The PDK used here is ASAP7 with modified .lib files: the timing, capacitance and power values were changed, while the .lef, .gds and wire RC files are unchanged. All results below are for the modified .lib, and differ from what the original PDK gives.

[src/rtl/usb_tx_pkg.sv]
// Purpose: shared enums, CRC constants and line encodings for the USB transmitter.
// Latency: none (types and constants only).
// Backpressure: not applicable.
package usb_tx_pkg;

    typedef enum logic [1:0] {
        CRC_NONE = 2'b00,
        CRC_5    = 2'b01,
        CRC_16   = 2'b10,
        CRC_ILL  = 2'b11
    } crc_mode_t;

    typedef enum logic [2:0] {
        ST_IDLE,
        ST_SYNC,
        ST_PID,
        ST_PLD,
        ST_CRC,
        ST_EOP,
        ST_IDLE_J
    } tx_state_t;

    localparam logic [4:0]  CRC5_POLY  = 5'h05;
    localparam logic [15:0] CRC16_POLY = 16'h8005;
    localparam logic [4:0]  CRC5_INIT  = 5'h1F;
    localparam logic [15:0] CRC16_INIT = 16'hFFFF;

    // Line symbols as {dp, dm}.
    localparam logic [1:0] LINE_J   = 2'b10;
    localparam logic [1:0] LINE_K   = 2'b01;
    localparam logic [1:0] LINE_SE0 = 2'b00;

    localparam logic [2:0] STUFF_RUN = 3'd6;

    function automatic logic [1:0] nrzi_line(input logic lvl);
        return lvl ? LINE_J : LINE_K;
    endfunction

endpackage

[src/rtl/usb_tx_crc.sv]
// Purpose: serial CRC5/CRC16 engine over payload bits; output is the complemented remainder.
// Latency: remainder updates on the edge a bit is consumed.
// Backpressure: none; bit_valid is a one-cycle strobe from the serializer.
module usb_tx_crc
    import usb_tx_pkg::*;
(
    input  logic        clk,
    input  logic        rst_b,
    input  logic        clear,
    input  logic        bit_valid,
    input  logic        bit_in,
    input  logic [1:0]  mode,
    output logic [15:0] crc_out
);

    logic [4:0]  crc5_q,  crc5_d;
    logic [15:0] crc16_q, crc16_d;
    logic        fb5, fb16;

    // Both remainders run in parallel so clear does not depend on the mode being latched yet.
    always_comb begin
        fb5     = bit_in ^ crc5_q[4];
        fb16    = bit_in ^ crc16_q[15];
        crc5_d  = crc5_q;
        crc16_d = crc16_q;
        if (clear) begin
            crc5_d  = CRC5_INIT;
            crc16_d = CRC16_INIT;
        end else if (bit_valid) begin
            crc5_d  = {crc5_q[3:0], 1'b0} ^ (fb5 ? CRC5_POLY : 5'd0);
            crc16_d = {crc16_q[14:0], 1'b0} ^ (fb16 ? CRC16_POLY : 16'd0);
        end
    end

    always_ff @(posedge clk) begin
        if (!rst_b) begin
            crc5_q  <= CRC5_INIT;
            crc16_q <= CRC16_INIT;
        end else begin
            crc5_q  <= crc5_d;
            crc16_q <= crc16_d;
        end
    end

    assign crc_out = (mode == CRC_5) ? {11'd0, ~crc5_q} : ~crc16_q;

endmodule

[src/rtl/usb_tx_serializer.sv]
// Purpose: USB packet transmitter (SYNC/PID/payload/CRC, bit stuffing, NRZI, EOP); USB_TX_STUFF_CNT_EN adds stuff_cnt.
// Latency: first SYNC bit on dp/dm the cycle after accept; one line bit per clk.
// Backpressure: ready_in low from accept until the idle cycle after the final J.
module usb_tx_serializer
    import usb_tx_pkg::*;
#(
    parameter int  MAX_PLD_BITS = 64,
    parameter int  SYNC_BITS    = 8,
    parameter int  EOP_SE0      = 2,
    localparam int LEN_W        = $clog2(MAX_PLD_BITS + 1)
) (
    input  logic                    clk,
    input  logic                    rst_b,
    input  logic                    pkt_avail,
    output logic                    ready_in,
    input  logic [3:0]              pid,
    input  logic [MAX_PLD_BITS-1:0] payload,
    input  logic [LEN_W-1:0]        pld_bits,
    input  logic [1:0]              crc_mode,
    output logic                    dp,
    output logic                    dm,
    output logic                    tx_busy,
    output logic                    tx_done,
    output logic                    cfg_err
`ifdef USB_TX_STUFF_CNT_EN
    ,
    output logic [7:0]              stuff_cnt
`endif
);

    localparam int IDX_W = $clog2(MAX_PLD_BITS + SYNC_BITS + EOP_SE0 + 17);
    localparam int PI_W  = (MAX_PLD_BITS > 1) ? $clog2(MAX_PLD_BITS) : 1;

    tx_state_t               st_q, st_d;
    logic [IDX_W-1:0]        idx_q, idx_d;
    logic [2:0]              ones_q, ones_d;
    logic                    lvl_q, lvl_d;
    logic [1:0]              line_q, line_d;
    logic                    rdy_q, rdy_d, busy_q, busy_d, done_q, done_d, err_q, err_d;
    logic [3:0]              pid_q, pid_d;
    logic [MAX_PLD_BITS-1:0] pld_q, pld_d;
    logic [LEN_W-1:0]        len_q, len_d;
    crc_mode_t               mode_q, mode_d;

    logic        accept, raw, last, crc_vld;
    logic [7:0]  pid_byte;
    logic [3:0]  crc_i, crc_last;
    logic [15:0] crc_out;
    tx_state_t   nxt_pld, nxt_pid;

    assign accept   = (st_q == ST_IDLE) && rdy_q && pkt_avail;
    assign pid_byte = {~pid_q, pid_q};
    assign crc_last = (mode_q == CRC_5) ? 4'd4 : 4'd15;
    assign crc_i    = crc_last - idx_q[3:0];
    assign nxt_pld  = (mode_q == CRC_NONE) ? ST_EOP : ST_CRC;
    assign nxt_pid  = (len_q != '0) ? ST_PLD : nxt_pld;

    usb_tx_crc u_crc (
        .clk       (clk),
        .rst_b     (rst_b),
        .clear     (accept),
        .bit_valid (crc_vld),
        .bit_in    (raw),
        .mode      (mode_q),
        .crc_out   (crc_out)
    );

    always_comb begin
        st_d    = st_q;
        idx_d   = idx_q;
        ones_d  = ones_q;
        lvl_d   = lvl_q;
        line_d  = line_q;
        rdy_d   = rdy_q;
        busy_d  = busy_q;
        done_d  = 1'b0;
        err_d   = 1'b0;
        pid_d   = pid_q;
        pld_d   = pld_q;
        len_d   = len_q;
        mode_d  = mode_q;
        crc_vld = 1'b0;
        raw     = 1'b0;
        last    = 1'b0;

        unique case (st_q)
            ST_SYNC: begin
                raw  = (idx_q == IDX_W'(SYNC_BITS - 1));
                last = raw;
            end
            ST_PID: begin
                raw  = pid_byte[idx_q[2:0]];
                last = (idx_q == IDX_W'(7));
            end
            ST_PLD: begin
                raw  = pld_q[idx_q[PI_W-1:0]];
                last = (idx_q == IDX_W'(len_q) - IDX_W'(1));
            end
            ST_CRC: begin
                raw  = crc_out[crc_i];
                last = (idx_q[3:0] == crc_last);
            end
            ST_EOP:  last = (idx_q == IDX_W'(EOP_SE0 - 1));
            default: ;
        endcase

        unique case (st_q)
            ST_IDLE: begin
                line_d = LINE_J;
                lvl_d  = 1'b1;
                if (!rdy_q) begin
                    rdy_d = 1'b1;
                end else if (pkt_avail) begin
                    pid_d  = pid;
                    pld_d  = payload;
                    len_d  = (pld_bits > LEN_W'(MAX_PLD_BITS)) ? LEN_W'(MAX_PLD_BITS) : pld_bits;
                    mode_d = (crc_mode == CRC_ILL) ? CRC_NONE : crc_mode_t'(crc_mode);
                    err_d  = (crc_mode == CRC_ILL);
                    rdy_d  = 1'b0;
                    busy_d = 1'b1;
                    // First SYNC bit is a raw 0: the line toggles from J to K.
                    lvl_d  = 1'b0;
                    line_d = LINE_K;
                    ones_d = 3'd0;
                    st_d   = ST_SYNC;
                    idx_d  = IDX_W'(1);
                end
            end
            ST_SYNC, ST_PID, ST_PLD, ST_CRC, ST_EOP: begin
                if (ones_q == STUFF_RUN) begin
                    // Owed stuff bit goes out before the next field element, including EOP.
                    lvl_d  = ~lvl_q;
                    line_d = nrzi_line(~lvl_q);
                    ones_d = 3'd0;
                end else if (st_q == ST_EOP) begin
                    line_d = LINE_SE0;
                    if (last) begin
                        st_d  = ST_IDLE_J;
                        idx_d = '0;
                    end else begin
                        idx_d = idx_q + IDX_W'(1);
                    end
                end else begin
                    ones_d  = raw ? ones_q + 3'd1 : 3'd0;
                    lvl_d   = raw ? lvl_q : ~lvl_q;
                    line_d  = nrzi_line(raw ? lvl_q : ~lvl_q);
                    crc_vld = (st_q == ST_PLD);
                    if (last) begin
                        idx_d = '0;
                        unique case (st_q)
                            ST_SYNC: st_d = ST_PID;
                            ST_PID:  st_d = nxt_pid;
                            ST_PLD:  st_d = nxt_pld;
                            default: st_d = ST_EOP;
                        endcase
                    end else begin
                        idx_d = idx_q + IDX_W'(1);
                    end
                end
            end
            ST_IDLE_J: begin
                line_d = LINE_J;
                lvl_d  = 1'b1;
                done_d = 1'b1;
                busy_d = 1'b0;
                st_d   = ST_IDLE;
            end
            default: st_d = ST_IDLE;
        endcase
    end

    always_ff @(posedge clk) begin
        if (!rst_b) begin
            st_q   <= ST_IDLE;
            idx_q  <= '0;
            ones_q <= 3'd0;
            lvl_q  <= 1'b1;
            line_q <= LINE_J;
            rdy_q  <= 1'b0;
            busy_q <= 1'b0;
            done_q <= 1'b0;
            err_q  <= 1'b0;
            pid_q  <= 4'd0;
            pld_q  <= '0;
            len_q  <= '0;
            mode_q <= CRC_NONE;
        end else begin
            st_q   <= st_d;
            idx_q  <= idx_d;
            ones_q <= ones_d;
            lvl_q  <= lvl_d;
            line_q <= line_d;
            rdy_q  <= rdy_d;
            busy_q <= busy_d;
            done_q <= done_d;
            err_q  <= err_d;
            pid_q  <= pid_d;
            pld_q  <= pld_d;
            len_q  <= len_d;
            mode_q <= mode_d;
        end
    end

    assign dp       = line_q[1];
    assign dm       = line_q[0];
    assign ready_in = rdy_q;
    assign tx_busy  = busy_q;
    assign tx_done  = done_q;
    assign cfg_err  = err_q;

`ifdef USB_TX_STUFF_CNT_EN
    logic [7:0] scnt_q, scnt_d;
    logic       stuff_now;

    assign stuff_now = (st_q inside {ST_SYNC, ST_PID, ST_PLD, ST_CRC, ST_EOP}) && (ones_q == STUFF_RUN);

    always_comb begin
        scnt_d = scnt_q;
        if (accept)
            scnt_d = 8'd0;
        else if (stuff_now && (scnt_q != 8'hFF))
            scnt_d = scnt_q + 8'd1;
    end

    always_ff @(posedge clk) begin
        if (!rst_b)
            scnt_q <= 8'd0;
        else
            scnt_q <= scnt_d;
    end

    assign stuff_cnt = scnt_q;
`endif

endmodule
[config.mk]
export PLATFORM = asap7
export DESIGN_NAME = usb_tx_serializer
export DESIGN_NICKNAME = d
export VERILOG_FILES = /design/src/rtl/usb_tx_pkg.sv /design/src/rtl/usb_tx_crc.sv /design/src/rtl/usb_tx_serializer.sv
export SDC_FILE = /design/constraint.sdc
export NUM_CORES = 1
export LEC_CHECK = 0
export ABC_AREA = 0
export BC_NLDM_LIB_FILES = /design/modified/asap7sc7p5t_AO_RVT_FF_nldm_211120.lib /design/modified/asap7sc7p5t_INVBUF_RVT_FF_nldm_220122.lib /design/modified/asap7sc7p5t_OA_RVT_FF_nldm_211120.lib /design/modified/asap7sc7p5t_SIMPLE_RVT_FF_nldm_211120.lib /design/modified/asap7sc7p5t_SEQ_RVT_FF_nldm_220123.lib
export BUFFER_PORTS_ARGS = -buffer_cell BUFx2_ASAP7_75t_R
export CORE_ASPECT_RATIO = 1.4
export CORE_MARGIN = 1.5
export CORE_UTILIZATION = 30
export CORNER = BC
export CTS_CLUSTER_DIAMETER = 20
export DETAILED_ROUTE_END_ITERATION = 8
export SLEW_MARGIN = 20
export SYNTH_ARGS = -nofsm -noshare
export SYNTH_HDL_FRONTEND = slang
export SYNTH_SLANG_ARGS = --single-unit
[constraint.sdc]
# times in ps, capacitances in fF
create_clock -name clk -period 960 [get_ports clk]
set_clock_uncertainty 15 [all_clocks]
set_input_delay 96 -clock clk [delete_from_list [all_inputs] [get_ports clk]]
set_output_delay 96 -clock clk [all_outputs]
set_load 0.5 [all_outputs]
[asap7_excerpts/config.mk]
# From asap7/config.mk (excerpt)
# The design's config.mk overrides what is set with ?=.
export DONT_USE_CELLS          = *x1p*_ASAP7* *xp*_ASAP7*
export DONT_USE_CELLS          += SDF* ICG*
export MIN_ROUTING_LAYER       ?= M2
export MIN_CLK_ROUTING_LAYER   ?= M4
export MAX_ROUTING_LAYER       ?= M7
[asap7_excerpts/tech.lef]
# From asap7/lef/asap7_tech_1x_201209.lef (excerpt)
LAYER M2
  TYPE ROUTING ;
  DIRECTION HORIZONTAL ;
  WIDTH 0.018 ;
  PITCH 0.045 0.036 ;
END M2
LAYER M3
  TYPE ROUTING ;
  DIRECTION VERTICAL ;
  PITCH 0.036 ;
  WIDTH 0.018 ;
END M3
LAYER M4
  TYPE ROUTING ;
  DIRECTION HORIZONTAL ;
  PITCH 0.048 ;
  WIDTH 0.024 ;
END M4
LAYER M5
  TYPE ROUTING ;
  DIRECTION VERTICAL ;
  PITCH 0.048 ;
  WIDTH 0.024 ;
END M5
LAYER M6
  TYPE ROUTING ;
  DIRECTION HORIZONTAL ;
  PITCH 0.064 ;
  WIDTH 0.032 ;
END M6
LAYER M7
  TYPE ROUTING ;
  DIRECTION VERTICAL ;
  PITCH 0.064 ;
  WIDTH 0.032 ;
  TYPE ROUTING ;
  DIRECTION VERTICAL ;
END M7
# From asap7/lef/asap7sc7p5t_28_R_1x_220121a.lef (excerpt)
SITE asap7sc7p5t
  CLASS CORE ;
  SIZE 0.054 BY 0.270 ;
END asap7sc7p5t
[asap7_excerpts/setRC.tcl]
# From asap7/setRC.tcl (excerpt)
# kohm/um and fF/um, for estimates until the routed wires are extracted.
set_layer_rc -layer M2 -resistance 4.62311E-02 -capacitance 1.84542E-01
set_layer_rc -layer M3 -resistance 3.63251E-02 -capacitance 1.53955E-01
set_layer_rc -layer M4 -resistance 2.03083E-02 -capacitance 1.89434E-01
set_layer_rc -layer M5 -resistance 1.93005E-02 -capacitance 1.71593E-01
set_layer_rc -layer M6 -resistance 1.18619E-02 -capacitance 1.76146E-01
set_layer_rc -layer M7 -resistance 1.25311E-02 -capacitance 1.47030E-01
set_wire_rc -signal -resistance 3.23151E-02 -capacitance 1.73323E-01
set_wire_rc -clock -resistance 5.13971E-02 -capacitance 1.44549E-01
[asap7_excerpts/modified/cells.lib]
/* modified .lib (not the original values) */
/* An excerpt, not the whole library; the values are the modified ones that the flow read. It holds,
   for a selection of cell families, the type with the most instances after synthesis. Some cells of
   the worst setup path after synthesis are included. Delay tables are given for some arcs of that
   path, cut to the rows and columns near its slews and loads. Where several tables fit an arc's
   edges, the slowest sets its delay; tables that set no delay on this path are left out. Further
   tables are examples, with their first few index points only. All files have the units and
   conditions of the first. Other cells, attributes and tables are omitted. */
/* /design/modified/asap7sc7p5t_AO_RVT_FF_nldm_211120.lib (modified) */
library (asap7sc7p5t_AO_RVT_FF_nldm_211120) {
  delay_model : table_lookup;
  capacitive_load_unit (1,ff);
  leakage_power_unit : "1pW";
  time_unit : "1ps";
  voltage_unit : "1V";
  nom_voltage : 0.77;
  lu_table_template (delay_template_7x7_x1) {
    variable_1 : input_net_transition;
    variable_2 : total_output_net_capacitance;
  }
  cell (AO21x1_ASAP7_75t_R) {
    area : 0.08748;
    leakage_power () {
      value : 123.023;
    }
    pin (Y) {
      direction : output;
      function : "(A1 * A2) + (B)";
      max_capacitance : 46.08;
    }
    pin (A1) {
      direction : input;
      capacitance : 0.626208;
    }
    pin (A2) {
      direction : input;
      capacitance : 0.640515;
    }
    pin (B) {
      direction : input;
      capacitance : 0.640808;
    }
  }
  cell (AO32x1_ASAP7_75t_R) {
    area : 0.11664;
    pin (Y) {
      direction : output;
      function : "(A1 * A2 * A3) + (B1 * B2)";
      max_capacitance : 46.08;
      timing () {
        related_pin : "A1";
        timing_sense : positive_unate;
        timing_type : combinational;
        when : "(A2 * A3 * B1 * !B2)";
        cell_rise (delay_template_7x7_x1) {
          index_1 ("20, 40");
          index_2 ("1.44, 2.88");
          values ( \
            "44.069, 52.6423", \
            "51.264, 59.9918" \
          );
        }
      }
    }
    pin (A1) {
      direction : input;
      capacitance : 0.561492;
    }
    pin (A2) {
      direction : input;
      capacitance : 0.474434;
    }
    pin (A3) {
      direction : input;
      capacitance : 0.522622;
    }
    pin (B1) {
      direction : input;
      capacitance : 0.490768;
    }
    pin (B2) {
      direction : input;
      capacitance : 0.44752;
    }
  }
}
/* /design/modified/asap7sc7p5t_INVBUF_RVT_FF_nldm_220122.lib (modified) */
library (asap7sc7p5t_INVBUF_RVT_FF_nldm_211120) {
  lu_table_template (delay_template_7x7_x1) {
    variable_1 : input_net_transition;
    variable_2 : total_output_net_capacitance;
  }
  cell (BUFx2_ASAP7_75t_R) {
    area : 0.0729;
    leakage_power () {
      value : 84.3692;
    }
    pin (Y) {
      direction : output;
      function : "A";
      max_capacitance : 92.16;
      timing () {
        related_pin : "A";
        timing_sense : positive_unate;
        timing_type : combinational;
        cell_rise (delay_template_7x7_x1) {
          index_1 ("5, 10");
          index_2 ("1.44, 2.88, 5.76");
          values ( \
            "17.7095, 20.9012, 26.5607", \
            "19.8375, 23.021, 28.684" \
          );
        }
      }
    }
    pin (A) {
      direction : input;
      capacitance : 0.894415;
    }
  }
  cell (INVx1_ASAP7_75t_R) {
    area : 0.04374;
    leakage_power () {
      value : 32.9424;
    }
    pin (Y) {
      direction : output;
      function : "!A";
      max_capacitance : 46.08;
      timing () {
        related_pin : "A";
        timing_sense : negative_unate;
        timing_type : combinational;
        cell_fall (delay_template_7x7_x1) {
          index_1 ("40, 80");
          index_2 ("5.76, 11.52");
          values ( \
            "33.5174, 50.3155", \
            "43.8211, 65.233" \
          );
        }
      }
    }
    pin (A) {
      direction : input;
      capacitance : 0.888831;
    }
  }
}
/* /design/modified/asap7sc7p5t_OA_RVT_FF_nldm_211120.lib (modified) */
library (asap7sc7p5t_OA_RVT_FF_nldm_211120) {
  lu_table_template (delay_template_7x7_x1) {
    variable_1 : input_net_transition;
    variable_2 : total_output_net_capacitance;
  }
  power_lut_template (power_template_7x7_x1) {
    variable_1 : input_transition_time;
    variable_2 : total_output_net_capacitance;
  }
  cell (OA211x2_ASAP7_75t_R) {
    area : 0.11664;
    leakage_power () {
      value : 161.509;
    }
    pin (Y) {
      direction : output;
      function : "(A1 * B * C) + (A2 * B * C)";
      max_capacitance : 92.16;
      internal_power () {
        related_pin : "C";
        when : "(!A1 * A2 * B)";
        rise_power (power_template_7x7_x1) {
          index_1 ("5, 10, 20");
          index_2 ("1.44, 2.88, 5.76");
          values ( \
            "0.203172, 0.208483, 0.216658", \
            "0.201288, 0.206419, 0.214665", \
            "0.198949, 0.203284, 0.205813" \
          );
        }
      }
    }
    pin (A1) {
      direction : input;
      capacitance : 0.768456;
    }
    pin (A2) {
      direction : input;
      capacitance : 0.809995;
    }
    pin (B) {
      direction : input;
      capacitance : 0.620564;
    }
    pin (C) {
      direction : input;
      capacitance : 0.635111;
    }
  }
  cell (OA31x2_ASAP7_75t_R) {
    area : 0.2187;
    pin (Y) {
      direction : output;
      function : "(A1 * B1) + (A2 * B1) + (A3 * B1)";
      max_capacitance : 92.16;
      timing () {
        related_pin : "A2";
        timing_sense : positive_unate;
        timing_type : combinational;
        cell_rise (delay_template_7x7_x1) {
          index_1 ("20, 40, 80");
          index_2 ("2.88, 5.76, 11.52");
          values ( \
            "28.8033, 33.7922, 42.6775", \
            "34.245, 39.2708, 48.1178", \
            "41.7784, 46.8471, 55.8064" \
          );
        }
      }
    }
    pin (A1) {
      direction : input;
      capacitance : 1.38714;
    }
    pin (A2) {
      direction : input;
      capacitance : 1.39326;
    }
    pin (A3) {
      direction : input;
      capacitance : 1.64534;
    }
    pin (B1) {
      direction : input;
      capacitance : 0.789753;
    }
  }
}
/* /design/modified/asap7sc7p5t_SIMPLE_RVT_FF_nldm_211120.lib (modified) */
library (asap7sc7p5t_SIMPLE_RVT_FF_nldm_250407) {
  lu_table_template (delay_template_7x7) {
    variable_1 : input_net_transition;
    variable_2 : total_output_net_capacitance;
  }
  power_lut_template (power_template_7x7) {
    variable_1 : input_transition_time;
    variable_2 : total_output_net_capacitance;
  }
  cell (AND3x1_ASAP7_75t_R) {
    area : 0.08748;
    cell_leakage_power : 94.1442;
    leakage_power () {
      value : 94.1442;
    }
    pin (Y) {
      direction : output;
      function : "(A * B * C)";
      max_capacitance : 46.08;
    }
    pin (A) {
      direction : input;
      capacitance : 0.875451;
    }
    pin (B) {
      direction : input;
      capacitance : 0.820679;
    }
    pin (C) {
      direction : input;
      capacitance : 0.864859;
    }
  }
  cell (AND4x1_ASAP7_75t_R) {
    area : 0.10206;
    pin (Y) {
      direction : output;
      function : "(A * B * C * D)";
      max_capacitance : 46.08;
      timing () {
        related_pin : "D";
        timing_sense : positive_unate;
        timing_type : combinational;
        cell_rise (delay_template_7x7) {
          index_1 ("40, 80, 160");
          index_2 ("0.72, 1.44, 2.88, 5.76");
          values ( \
            "46.0278, 51.5544, 60.7397, 76.609", \
            "50.0212, 55.6607, 64.9975, 81.0389", \
            "55.9511, 61.9099, 71.6212, 88.0119" \
          );
        }
      }
    }
    pin (A) {
      direction : input;
      capacitance : 0.881171;
    }
    pin (B) {
      direction : input;
      capacitance : 0.822571;
    }
    pin (C) {
      direction : input;
      capacitance : 0.820229;
    }
    pin (D) {
      direction : input;
      capacitance : 0.844275;
    }
  }
  cell (FAx1_ASAP7_75t_R) {
    area : 0.20412;
    cell_leakage_power : 170.153;
    leakage_power () {
      value : 170.153;
    }
    pin (CON) {
      direction : output;
      function : "(!A * !B) + (!A * !CI) + (!B * !CI)";
      max_capacitance : 46.08;
      timing () {
        related_pin : "CI";
        timing_sense : negative_unate;
        timing_type : combinational;
        when : "(!A * B)";
        cell_rise (delay_template_7x7) {
          index_1 ("10, 20, 40");
          index_2 ("1.44, 2.88, 5.76");
          values ( \
            "28.3993, 39.914, 62.538", \
            "33.0263, 44.5529, 67.2595", \
            "41.9291, 54.1412, 76.8584" \
          );
        }
      }
    }
    pin (SN) {
      direction : output;
      function : "(A * B * !CI) + (A * !B * CI) + (!A * B * CI) + (!A * !B * !CI)";
      max_capacitance : 46.08;
    }
    pin (A) {
      direction : input;
      capacitance : 2.41107;
    }
    pin (B) {
      direction : input;
      capacitance : 2.64554;
    }
    pin (CI) {
      direction : input;
      capacitance : 1.94852;
    }
  }
  cell (NAND2x1_ASAP7_75t_R) {
    area : 0.08748;
    cell_leakage_power : 92.739;
    leakage_power () {
      value : 92.739;
    }
    pin (Y) {
      direction : output;
      function : "(!A) + (!B)";
      max_capacitance : 46.08;
      timing () {
        related_pin : "A";
        timing_sense : negative_unate;
        timing_type : combinational;
        cell_rise (delay_template_7x7) {
          index_1 ("5, 10, 20");
          index_2 ("0.72, 1.44");
          values ( \
            "12.563, 15.8067", \
            "15.2182, 18.4813", \
            "19.9168, 23.7993" \
          );
        }
      }
      internal_power () {
        related_pin : "B";
        rise_power (power_template_7x7) {
          index_1 ("5, 10");
          index_2 ("0.72, 1.44");
          values ( \
            "0.217553, 0.237856", \
            "0.198421, 0.216036" \
          );
        }
      }
    }
    pin (A) {
      direction : input;
      capacitance : 1.19767;
    }
    pin (B) {
      direction : input;
      capacitance : 1.19941;
    }
  }
  cell (NOR2x1_ASAP7_75t_R) {
    area : 0.08748;
    cell_leakage_power : 48.6253;
    leakage_power () {
      value : 48.6253;
    }
    pin (Y) {
      direction : output;
      function : "(!A * !B)";
      max_capacitance : 46.08;
      timing () {
        related_pin : "A";
        timing_sense : negative_unate;
        timing_type : combinational;
        cell_rise (delay_template_7x7) {
          index_1 ("5, 10, 20");
          index_2 ("0.72, 1.44");
          values ( \
            "11.8068, 15.094", \
            "13.9276, 17.3197", \
            "16.6598, 20.7042" \
          );
        }
      }
    }
    pin (A) {
      direction : input;
      capacitance : 1.27464;
    }
    pin (B) {
      direction : input;
      capacitance : 1.2919;
    }
  }
  cell (OR2x2_ASAP7_75t_R) {
    area : 0.08748;
    cell_leakage_power : 98.2551;
    leakage_power () {
      value : 98.2551;
    }
    pin (Y) {
      direction : output;
      function : "(A) + (B)";
      max_capacitance : 92.16;
      timing () {
        related_pin : "B";
        timing_sense : positive_unate;
        timing_type : combinational;
        cell_rise (delay_template_7x7) {
          index_1 ("40, 80");
          index_2 ("1.44, 2.88");
          values ( \
            "25.5862, 28.4254", \
            "31.5888, 34.5624" \
          );
        }
      }
    }
    pin (A) {
      direction : input;
      capacitance : 0.591343;
    }
    pin (B) {
      direction : input;
      capacitance : 0.589203;
    }
  }
  cell (XNOR2x2_ASAP7_75t_R) {
    area : 0.16038;
    cell_leakage_power : 205.305;
    leakage_power () {
      value : 205.305;
    }
    pin (Y) {
      direction : output;
      function : "(A * B) + (!A * !B)";
      max_capacitance : 92.16;
      timing () {
        related_pin : "B";
        timing_sense : non_unate;
        timing_type : combinational;
        cell_rise (delay_template_7x7) {
          index_1 ("5, 10, 20, 40");
          index_2 ("1.44, 2.88");
          values ( \
            "34.2739, 38.1154", \
            "36.7541, 40.5838", \
            "41.2061, 45.0334", \
            "47.293, 51.1242" \
          );
        }
      }
    }
    pin (A) {
      direction : input;
      capacitance : 1.16882;
    }
    pin (B) {
      direction : input;
      capacitance : 1.09549;
    }
  }
}
/* /design/modified/asap7sc7p5t_SEQ_RVT_FF_nldm_220123.lib (modified) */
library (asap7sc7p5t_SEQ_RVT_FF_nldm_220123) {
  lu_table_template (delay_template_7x7) {
    variable_1 : input_net_transition;
    variable_2 : total_output_net_capacitance;
  }
  power_lut_template (passive_power_template_7x1) {
    variable_1 : input_transition_time;
  }
  cell (DFFHQNx1_ASAP7_75t_R) {
    area : 0.2916;
    leakage_power () {
      value : 140.149;
    }
    pin (QN) {
      direction : output;
      function : "IQN";
      max_capacitance : 46.08;
      timing () {
        related_pin : "CLK";
        timing_sense : non_unate;
        timing_type : rising_edge;
        cell_rise (delay_template_7x7) {
          index_1 ("5, 10, 20");
          index_2 ("2.88, 5.76, 11.52");
          values ( \
            "51.4648, 62.4959, 81.8054", \
            "53.3274, 64.3833, 83.7086", \
            "56.4715, 67.5044, 86.8124" \
          );
        }
      }
    }
    pin (CLK) {
      direction : input;
      capacitance : 0.574211;
      internal_power () {
        when : "(!D * !QN)";
        fall_power (passive_power_template_7x1) {
          index_1 ("5, 10, 20");
          values ( \
            "0.686142, 0.680603, 0.675674" \
          );
        }
      }
    }
    pin (D) {
      direction : input;
      capacitance : 0.683485;
    }
    ff (IQN,IQNN) {
      clocked_on : "CLK";
      next_state : "!D";
    }
  }
}
The following results are with the modified .lib, not the original.
# [Word level (Yosys, flattened, before mapping)]
# Index checks and enable logic that the tools add are counted.
[totals] regBits=118 input_bits=80
[op_classes] n_bitwise=9 add_sub_neg=4 order_cmp=4 n_mux=55 n_reduce_logical=18 eq_ne=18
[op_table] cell="$mux W3" n=13
[op_table] cell="$mux W7" n=5
[op_table] cell="$mux W16" n=2
[op_table] cell="$not A16 Y16" n=1
[op_table] cell="$reduce_and A4 Y1" n=4
[op_table] cell="$xor A16 B16 Y16" n=1
[op_table] cell="$mux W1" n=15
[op_table] cell="$mux W2" n=7
[op_table] cell="$pmux W7 S2" n=1
[op_table] cell="$eq A3 B3 Y1 const B" n=4
[op_table] cell="$pmux W3 S2" n=2
[op_table] cell="$pmux W3 S3" n=1
[op_table] cell="$ne A2 B2 Y1 const B" n=4
[op_table] cell="$pmux W1 S4" n=2
[op_table] cell="$add A7 B1 Y7 const B" n=1
[op_table] cell="$eq A7 B1 Y1 const B" n=1
[op_table] cell="$eq A7 B3 Y1 const B" n=1
[op_table] cell="$eq A7 B7 Y1" n=1
[op_table] cell="$gt A7 B7 Y1 const B" n=1
[op_table] cell="$lt A6 B7 Y1 const B" n=1
[op_table] cell="$reduce_bool A7 Y1" n=1
[op_table] cell="$sub A7 B1 Y7 const B" n=1
[op_table] cell="$bmux W1 S6" n=1
[op_table] cell="$eq A3 B2 Y1 const B" n=2
[op_table] cell="other kinds (29)" n=35

# [Longest topological paths before layout]
[depth] depth_word=11 mapped_depth=14 ltp_nobuf=12

# [Hierarchy]
# From an unflattened synthesis, not the netlist that was laid out.
[hier_totals] hier_cells=745 hier_area_um2=94.974
[by_module_without_submodules] module="usb_tx_serializer" area_per_inst_um2=79.519 cells_each=624 n_inst=1 seq_area_each_um2=28.285
[by_module_without_submodules] module="usb_tx_crc" area_per_inst_um2=15.455 cells_each=121 n_inst=1 seq_area_each_um2=6.124

# [Worst setup path before layout]
# Ideal clock, no wire load.
[synth_path] path_type="flip-flop to flip-flop" startpoint="register mode_q[0]" endpoint="register lvl_q" slack_ps=402.9 arrival_time_ps=527.8 synth_period_minus_slack_ps=557.1 path_stages_with_launch=13 cell_sequence="DFFHQNx1 -> INVx1 -> AND3x4 -> FAx1 -> OR2x2 -> XNOR2x2 -> XNOR2x2 -> OA211x2 -> OAI21x1 -> AO32x1 -> AND4x1 -> OA31x2 -> OAI21x1"
[synth_between] elab_chain_cells=10
[synth_rtl] item="start: declaration" line_no="usb_tx_serializer.sv:43" source="crc_mode_t mode_q, mode_d;"
[synth_rtl] item="start signal: assignment" line_no="usb_tx_serializer.sv:200" source="mode_q <= mode_d;"
[synth_rtl] item="$eq A2 B1 Y1 (*)" line_no="usb_tx_crc.sv:45, usb_tx_serializer.sv:53"
[synth_rtl] item="$mux W4" line_no="usb_tx_serializer.sv:53" source="assign crc_last = (mode_q == CRC_5) ? 4'd4 : 4'd15;"
[synth_rtl] item="$sub A4 B4 Y4" line_no="usb_tx_serializer.sv:54" source="assign crc_i = crc_last - idx_q[3:0];"
[synth_rtl] item="$bmux W1 S4 (*)" line_no="usb_tx_serializer.sv:100" source="raw = crc_out[crc_i];"
[synth_rtl] item="$mux W1 (implied by the code) (*)" line_no="usb_tx_serializer.sv:100"
[synth_rtl] item="$pmux W1 S4 (*)" line_no="usb_tx_serializer.sv:86" source="unique case (st_q)"
[synth_rtl] item="$mux W1 (*) (3 in a row)"
[synth_rtl] item="$pmux W1 S3 (*)"
[synth_rtl] item="end signal: assignment" line_no="usb_tx_serializer.sv:191" source="lvl_q <= lvl_d;"
[synth_rtl] item="end: declaration" line_no="usb_tx_serializer.sv:37" source="logic lvl_q, lvl_d;"
# Mark *: on every way between the ends. The rest lies on a longest branch, timed or not. The select of a mux whose other input is x is not followed.
# A chain may end at the register's enable or synchronous reset.

# [Worst setup path in the final report]
[layout_path] startpoint="register idx_q[0]" endpoint="register idx_q[6]"
[layout_between] elab_chain_cells=5
[layout_rtl] item="start: declaration" line_no="usb_tx_serializer.sv:35" source="logic [IDX_W-1:0] idx_q, idx_d;"
[layout_rtl] item="start signal: assignment" line_no="usb_tx_serializer.sv:189" source="idx_q <= idx_d;"
[layout_rtl] item="parallel branches: the longest is 2 deep, another holds $add A7 B1 Y7"
[layout_rtl] item="$mux W7 (*)" line_no="usb_tx_serializer.sv:137, usb_tx_serializer.sv:148"
[layout_rtl] item="$mux W7 (*)" line_no="usb_tx_serializer.sv:130" source="if (ones_q == STUFF_RUN) begin"
[layout_rtl] item="$pmux W7 S2 (*)" line_no="usb_tx_serializer.sv:107" source="unique case (st_q)"
# Every way passes the cells marked *. The select of a mux whose other input is x is not followed.

# [Cells and area after synthesis, for the excerpt's cell types]
[synth_cell_usage] cell_type="DFFHQNx1" n=118 area_um2=34.409
[synth_cell_usage] cell_type="OA211x2" n=114 area_um2=13.297
[synth_cell_usage] cell_type="NAND2x1" n=107 area_um2=9.360
[synth_cell_usage] cell_type="INVx1" n=74 area_um2=3.237
[synth_cell_usage] cell_type="OR2x2" n=44 area_um2=3.849
[synth_cell_usage] cell_type="AO21x1" n=42 area_um2=3.674
[synth_cell_usage] cell_type="BUFx2" n=40 area_um2=2.916
[synth_cell_usage] cell_type="AND3x1" n=20 area_um2=1.750
[synth_cell_usage] cell_type="XNOR2x2" n=10 area_um2=1.604
[synth_cell_usage] cell_type="NOR2x1" n=9 area_um2=0.787
[synth_cell_usage] cell_type="AO32x1" n=7 area_um2=0.816
[synth_cell_usage] cell_type="AND4x1" n=7 area_um2=0.714
[synth_cell_usage] cell_type="OA31x2" n=5 area_um2=1.094
[synth_cell_usage] cell_type="FAx1" n=1 area_um2=0.204
[synth_cell_usage] cell_type="types not in the excerpt (37)" n=149 area_um2=18.167
[synth_cell_usage] cell_type="all cells" n=747 area_um2=95.878

# [Slew, load and delay along the worst setup path after synthesis]
# Ideal clock, no wire load.
[synth_path_start] path_type="flip-flop to flip-flop" launch_clock_arrival_ps=0.0
[synth_arcs] cell_type="DFFHQNx1" arc="CLK -> QN" edges="rise -> rise" in_slew_ps=0.0 load_cap_fF=7.12 cell_delay_ps=65.1
[synth_arcs] cell_type="INVx1" arc="A -> Y" edges="rise -> fall" in_slew_ps=60.0 load_cap_fF=5.92 cell_delay_ps=39.2
[synth_arcs] cell_type="AND3x4" arc="B -> Y" edges="fall -> fall" in_slew_ps=50.3 load_cap_fF=3.15 cell_delay_ps=60.4
[synth_arcs] cell_type="FAx1" arc="CI -> CON" edges="fall -> rise" in_slew_ps=19.5 load_cap_fF=2.85 cell_delay_ps=44.1
[synth_arcs] cell_type="OR2x2" arc="B -> Y" edges="rise -> rise" in_slew_ps=76.8 load_cap_fF=1.10 cell_delay_ps=30.4
[synth_arcs] cell_type="XNOR2x2" arc="B -> Y" edges="rise -> rise" in_slew_ps=10.7 load_cap_fF=1.10 cell_delay_ps=36.1
[synth_arcs] cell_type="XNOR2x2" arc="B -> Y" edges="rise -> fall" in_slew_ps=13.9 load_cap_fF=1.24 cell_delay_ps=44.2
[synth_arcs] cell_type="OA211x2" arc="B -> Y" edges="fall -> fall" in_slew_ps=14.1 load_cap_fF=1.96 cell_delay_ps=32.1
[synth_arcs] cell_type="OAI21x1" arc="B -> Y" edges="fall -> rise" in_slew_ps=13.7 load_cap_fF=3.75 cell_delay_ps=12.6
[synth_arcs] cell_type="AO32x1" arc="A1 -> Y" edges="rise -> rise" in_slew_ps=32.0 load_cap_fF=2.81 cell_delay_ps=56.6
[synth_arcs] cell_type="AND4x1" arc="D -> Y" edges="rise -> rise" in_slew_ps=42.0 load_cap_fF=2.74 cell_delay_ps=60.1
[synth_arcs] cell_type="OA31x2" arc="A2 -> Y" edges="rise -> rise" in_slew_ps=42.8 load_cap_fF=3.91 cell_delay_ps=36.6
[synth_arcs] cell_type="OAI21x1" arc="B -> Y" edges="rise -> fall" in_slew_ps=19.1 load_cap_fF=0.68 cell_delay_ps=10.2
[synth_capture] arrival_time_ps=527.8 required_ps=930.7 slack_ps=402.9

The following results are with the modified .lib, not the original.
==> impl_metrics.tcl <==
set metrics [dict create \
    arrival_ps 700 \
    maxCapViolCount 0 \
    io_pins 86 \
    grtUsagem3_pct 13.1 \
    power_density_mw_per_mm2 7910 \
    fin_crit_ps 613 \
    synth_top_area_share_pct 35.9 \
    remaining_drc_errors 0 \
    n_fill_cell 1494 \
    power_uw 896 \
    vias 7070 \
    post-route-period-util_pct 63.8 \
    viasPerCell 6.77 \
    pwr-share-seq_pct 32.3 \
    tritoncts "done" \
    dp_hpwl_microns 1570 \
    async_reset_ff_share_pct 0 \
    crit_slowest_cell "DFFHQNx3" \
    power.internal_uw 578 \
    cp_max_fo 48 \
    first_iter_violations 155 \
    die_h_microns 24.2 \
    portBuffers 85 \
    m4_length_microns 124 \
    synth_common_cells "118 x DFFHQNx1, 114 x OA211x2, 107 x NAND2x1" \
    hold_path_class "input pin to flop" \
    syn_area_sq_um 95.9 \
    htreeDepth 4 \
    top_usage_layer "M3" \
    setup.worst_path.start_class "flop" \
    m3_length_microns 1170 \
    yosysTopAreaCell "DFFHQNx1" \
    setup_viol 0 \
    ys_types 51 \
    crit_type "flop to flop" \
    status "complete, no violations" \
    place.gp.congestion 0.552 \
    synth_area_leaders "DFFHQNx1 36%, OA211x2 14%, NAND2x1 9.8%" \
    drive_gt1_share_pct 49.0 \
    synth-xor-area-share_pct 3.10 \
    cp_data_required_time_ps 1048 \
    grt_pass1_wl_microns 3400 \
    cts_buffers 17 \
    nets 959 \
    tns_ps 0 \
    switching_share_pct 35.5 \
    dr.pass1.iters 4 \
    yosys.area_share.simple_pct 26.0 \
    slowest_delay_ps 109 \
    synthAdderAreaFrac_pct 0.213 \
    grtUsagem4_pct 2.22 \
    ys_ff_latch 118 \
    ys.flop_type "DFFHQNx1" \
    cp-end-kind "flop" \
    clkSinkCount 118 \
    hold_violations 0 \
    core_sq_um 313 \
    use_m2_pct 12.4 \
    globalRouteOverflowTotal 0 \
    p_switching_uw 318 \
    ir_drop_v 0.00206 \
    whs_ps 14.3 \
    antenna_cells 0 \
    seq_area_frac_synth_pct 35.9 \
    grt_usage_pct 6.12 \
    drv_slew 0 \
    rsz0062_at_grt "false" \
    clkPwrFrac_pct 31.4 \
    synth_most_common_cell "DFFHQNx1" \
    syn_nets 828 \
    tightest_slew_ps 221 \
    grt_max_degree 62 \
    die-area_sq_um 437 \
    clk_latency_ps 107 \
    dpl_cell_area_sq_um 102 \
    synth_compound_area_share_pct 25.9 \
    synth_comb_area_leader "simple AND/OR/NAND/NOR gates" \
    rows 77 \
    cp_cell_sequence "BUFx3 -> XNOR2x1 -> OR3x1 -> AO21x1 -> AO221x1 -> OR4x2 -> AO21x2 -> AO21x2 -> AND2x4 -> AND2x4" \
    wire_per_inst_microns 2.09 \
    grt_pass1_vias 6634 \
    ant_nets 0 \
    yosys_warnings 1 \
    synth_cells 747 \
    start_util_pct 30.6 \
    fmax_ghz 1.63 \
    leakage_nw 85.6 \
    dieWidth_microns 18.1 \
    relSlewSlack_pct 30.8 \
    comb_power_share_pct 36.3 \
    postSynthAreaPerCell_sq_um 0.128 \
    wl_microns 2190 \
    syn2layout_area_growth_pct 18.2 \
    root_buffer "BUFx4" \
    wl_m2_microns 825 \
    postLayoutCellArea_sq_um 113 \
    clk_pin_slew_ps 18 \
    cts_buffer_depth 2 \
]
-- layout by cell type, fill, tap and decap left out, types with 3 or more instances in the layout --
master,synthesis,final
NOR2x1,9,9
OAI21x1,9,9
AND2x2,7,7
OR3x2,4,4
AND3x1,20,19
XNOR2x1,6,6
OA211x2,114,114
NAND2x1,107,107
AOI21x1,6,6
DFFHQNx1,118,117
BUFx2,40,162
OR5x1,9,9
AND5x1,3,3
AND2x4,5,5
OR2x4,3,4
OA31x2,5,5
AO32x1,7,7
AND4x1,7,7
INVx4,2,4
OR2x2,44,43
OR4x1,4,4
OA33x2,9,9
OR3x1,27,27
INVx2,1,4
BUFx10,0,16
XNOR2x2,10,10
AOI211x1,3,3
AO21x1,42,42
OA21x2,14,14
BUFx12,0,7
AND3x2,5,6
BUFx3,4,4
INVx1,74,74
-- metrics by stage --
stage                     util [%]  std cells  setup WS [ps]
after floorplan                  -        747            403
after global placement        32.6        936            358
after detailed placement      32.6        936            353
after CTS                     36.2       1045            356
after global routing          36.2       1045            340
final                         36.2       1045            347
-- flip-flops by register name, indices dropped and copies added (netlist names), 3 cells and up --
signal / flops
idx_q: 7
len_q: 7
ones_q: 3
pid_q: 4
pld_q: 64
st_q: 3
u_crc.crc16_q: 16
u_crc.crc5_q: 5
-- metal layers --
metal  share of wire [%]  vias to the layer above
M1                     -                     2879
M2                    38                     3861
M3                    53                      272
M4                   5.7                       58
M5                   3.2                        0
M6                     0                        0
M7                     0                        -
-- cell type report --
class                   instances  area [sq um]  share of cell area, %
inverters                      78          3.54                   3.13
clock buffers                  26          5.23                   4.62
flip-flops and latches        118          34.4                   30.4
multi-input cells             497          53.0                   46.8
clock inverters                 6         0.423                  0.373
well taps                     154          4.49                   3.96
repair buffers                166          12.2                   10.7
-- final timing paths --
| kind | startpoint | endpoint | slack [ps] | cells after the start |
|---|---|---|---|---|
| worst max-delay path | idx_q[0] | idx_q[6] | 347 | 10 |
| worst min-delay path | payload[3] | pld_q[3] | 14 | 3 |
| worst max register to register | idx_q[0] | idx_q[6] | 347 | 10 |
| worst min register to register | lvl_q | lvl_q | 30 | 1 |
-- power groups by stage --
| stage | registers (mW) | logic (mW) | clock network (mW) |
|---|---|---|---|
| after CTS | 0.290 | 0.325 | 0.285 |
| final | 0.290 | 0.325 | 0.282 |
| after global routing | 0.292 | 0.341 | 0.291 |
| after floorplan | 0.273 | 0.320 | 0 |
| after detailed placement | 0.297 | 0.316 | 0 |
| after global placement | 0.297 | 0.315 | 0 |
-- critical path, delay by kind of cell, from the launching register on --
| family | cells | cell delay, ps |
|---|---|---|
| flops | 1 | 109 |
| compound gates | 4 | 171 |
| simple gates | 4 | 145 |
| xor+xnor | 1 | 54 |
| buf+inv | 1 | 92 |
-- kinds of logic (layout without fill, tap and decap cells) --
kind of cell               Yosys count  count (layout)
AOI/OAI and AO/OA                  215             215
DFF                                118             118
and+or+nand+nor                    263             263
adders and majority gates            1               1
xor gates and xnor gates            18              18
buffers and inverters              132             276
-- timing repair --
action / 4_1_cts / 5_1_grt
gates resized for setup: 0 / 0
hold endpoints to repair: 76 / 0
setup buffers: 0 / 0
hold buffers: 77 / 0
Note: power is estimated with default switching activity, not from simulation.
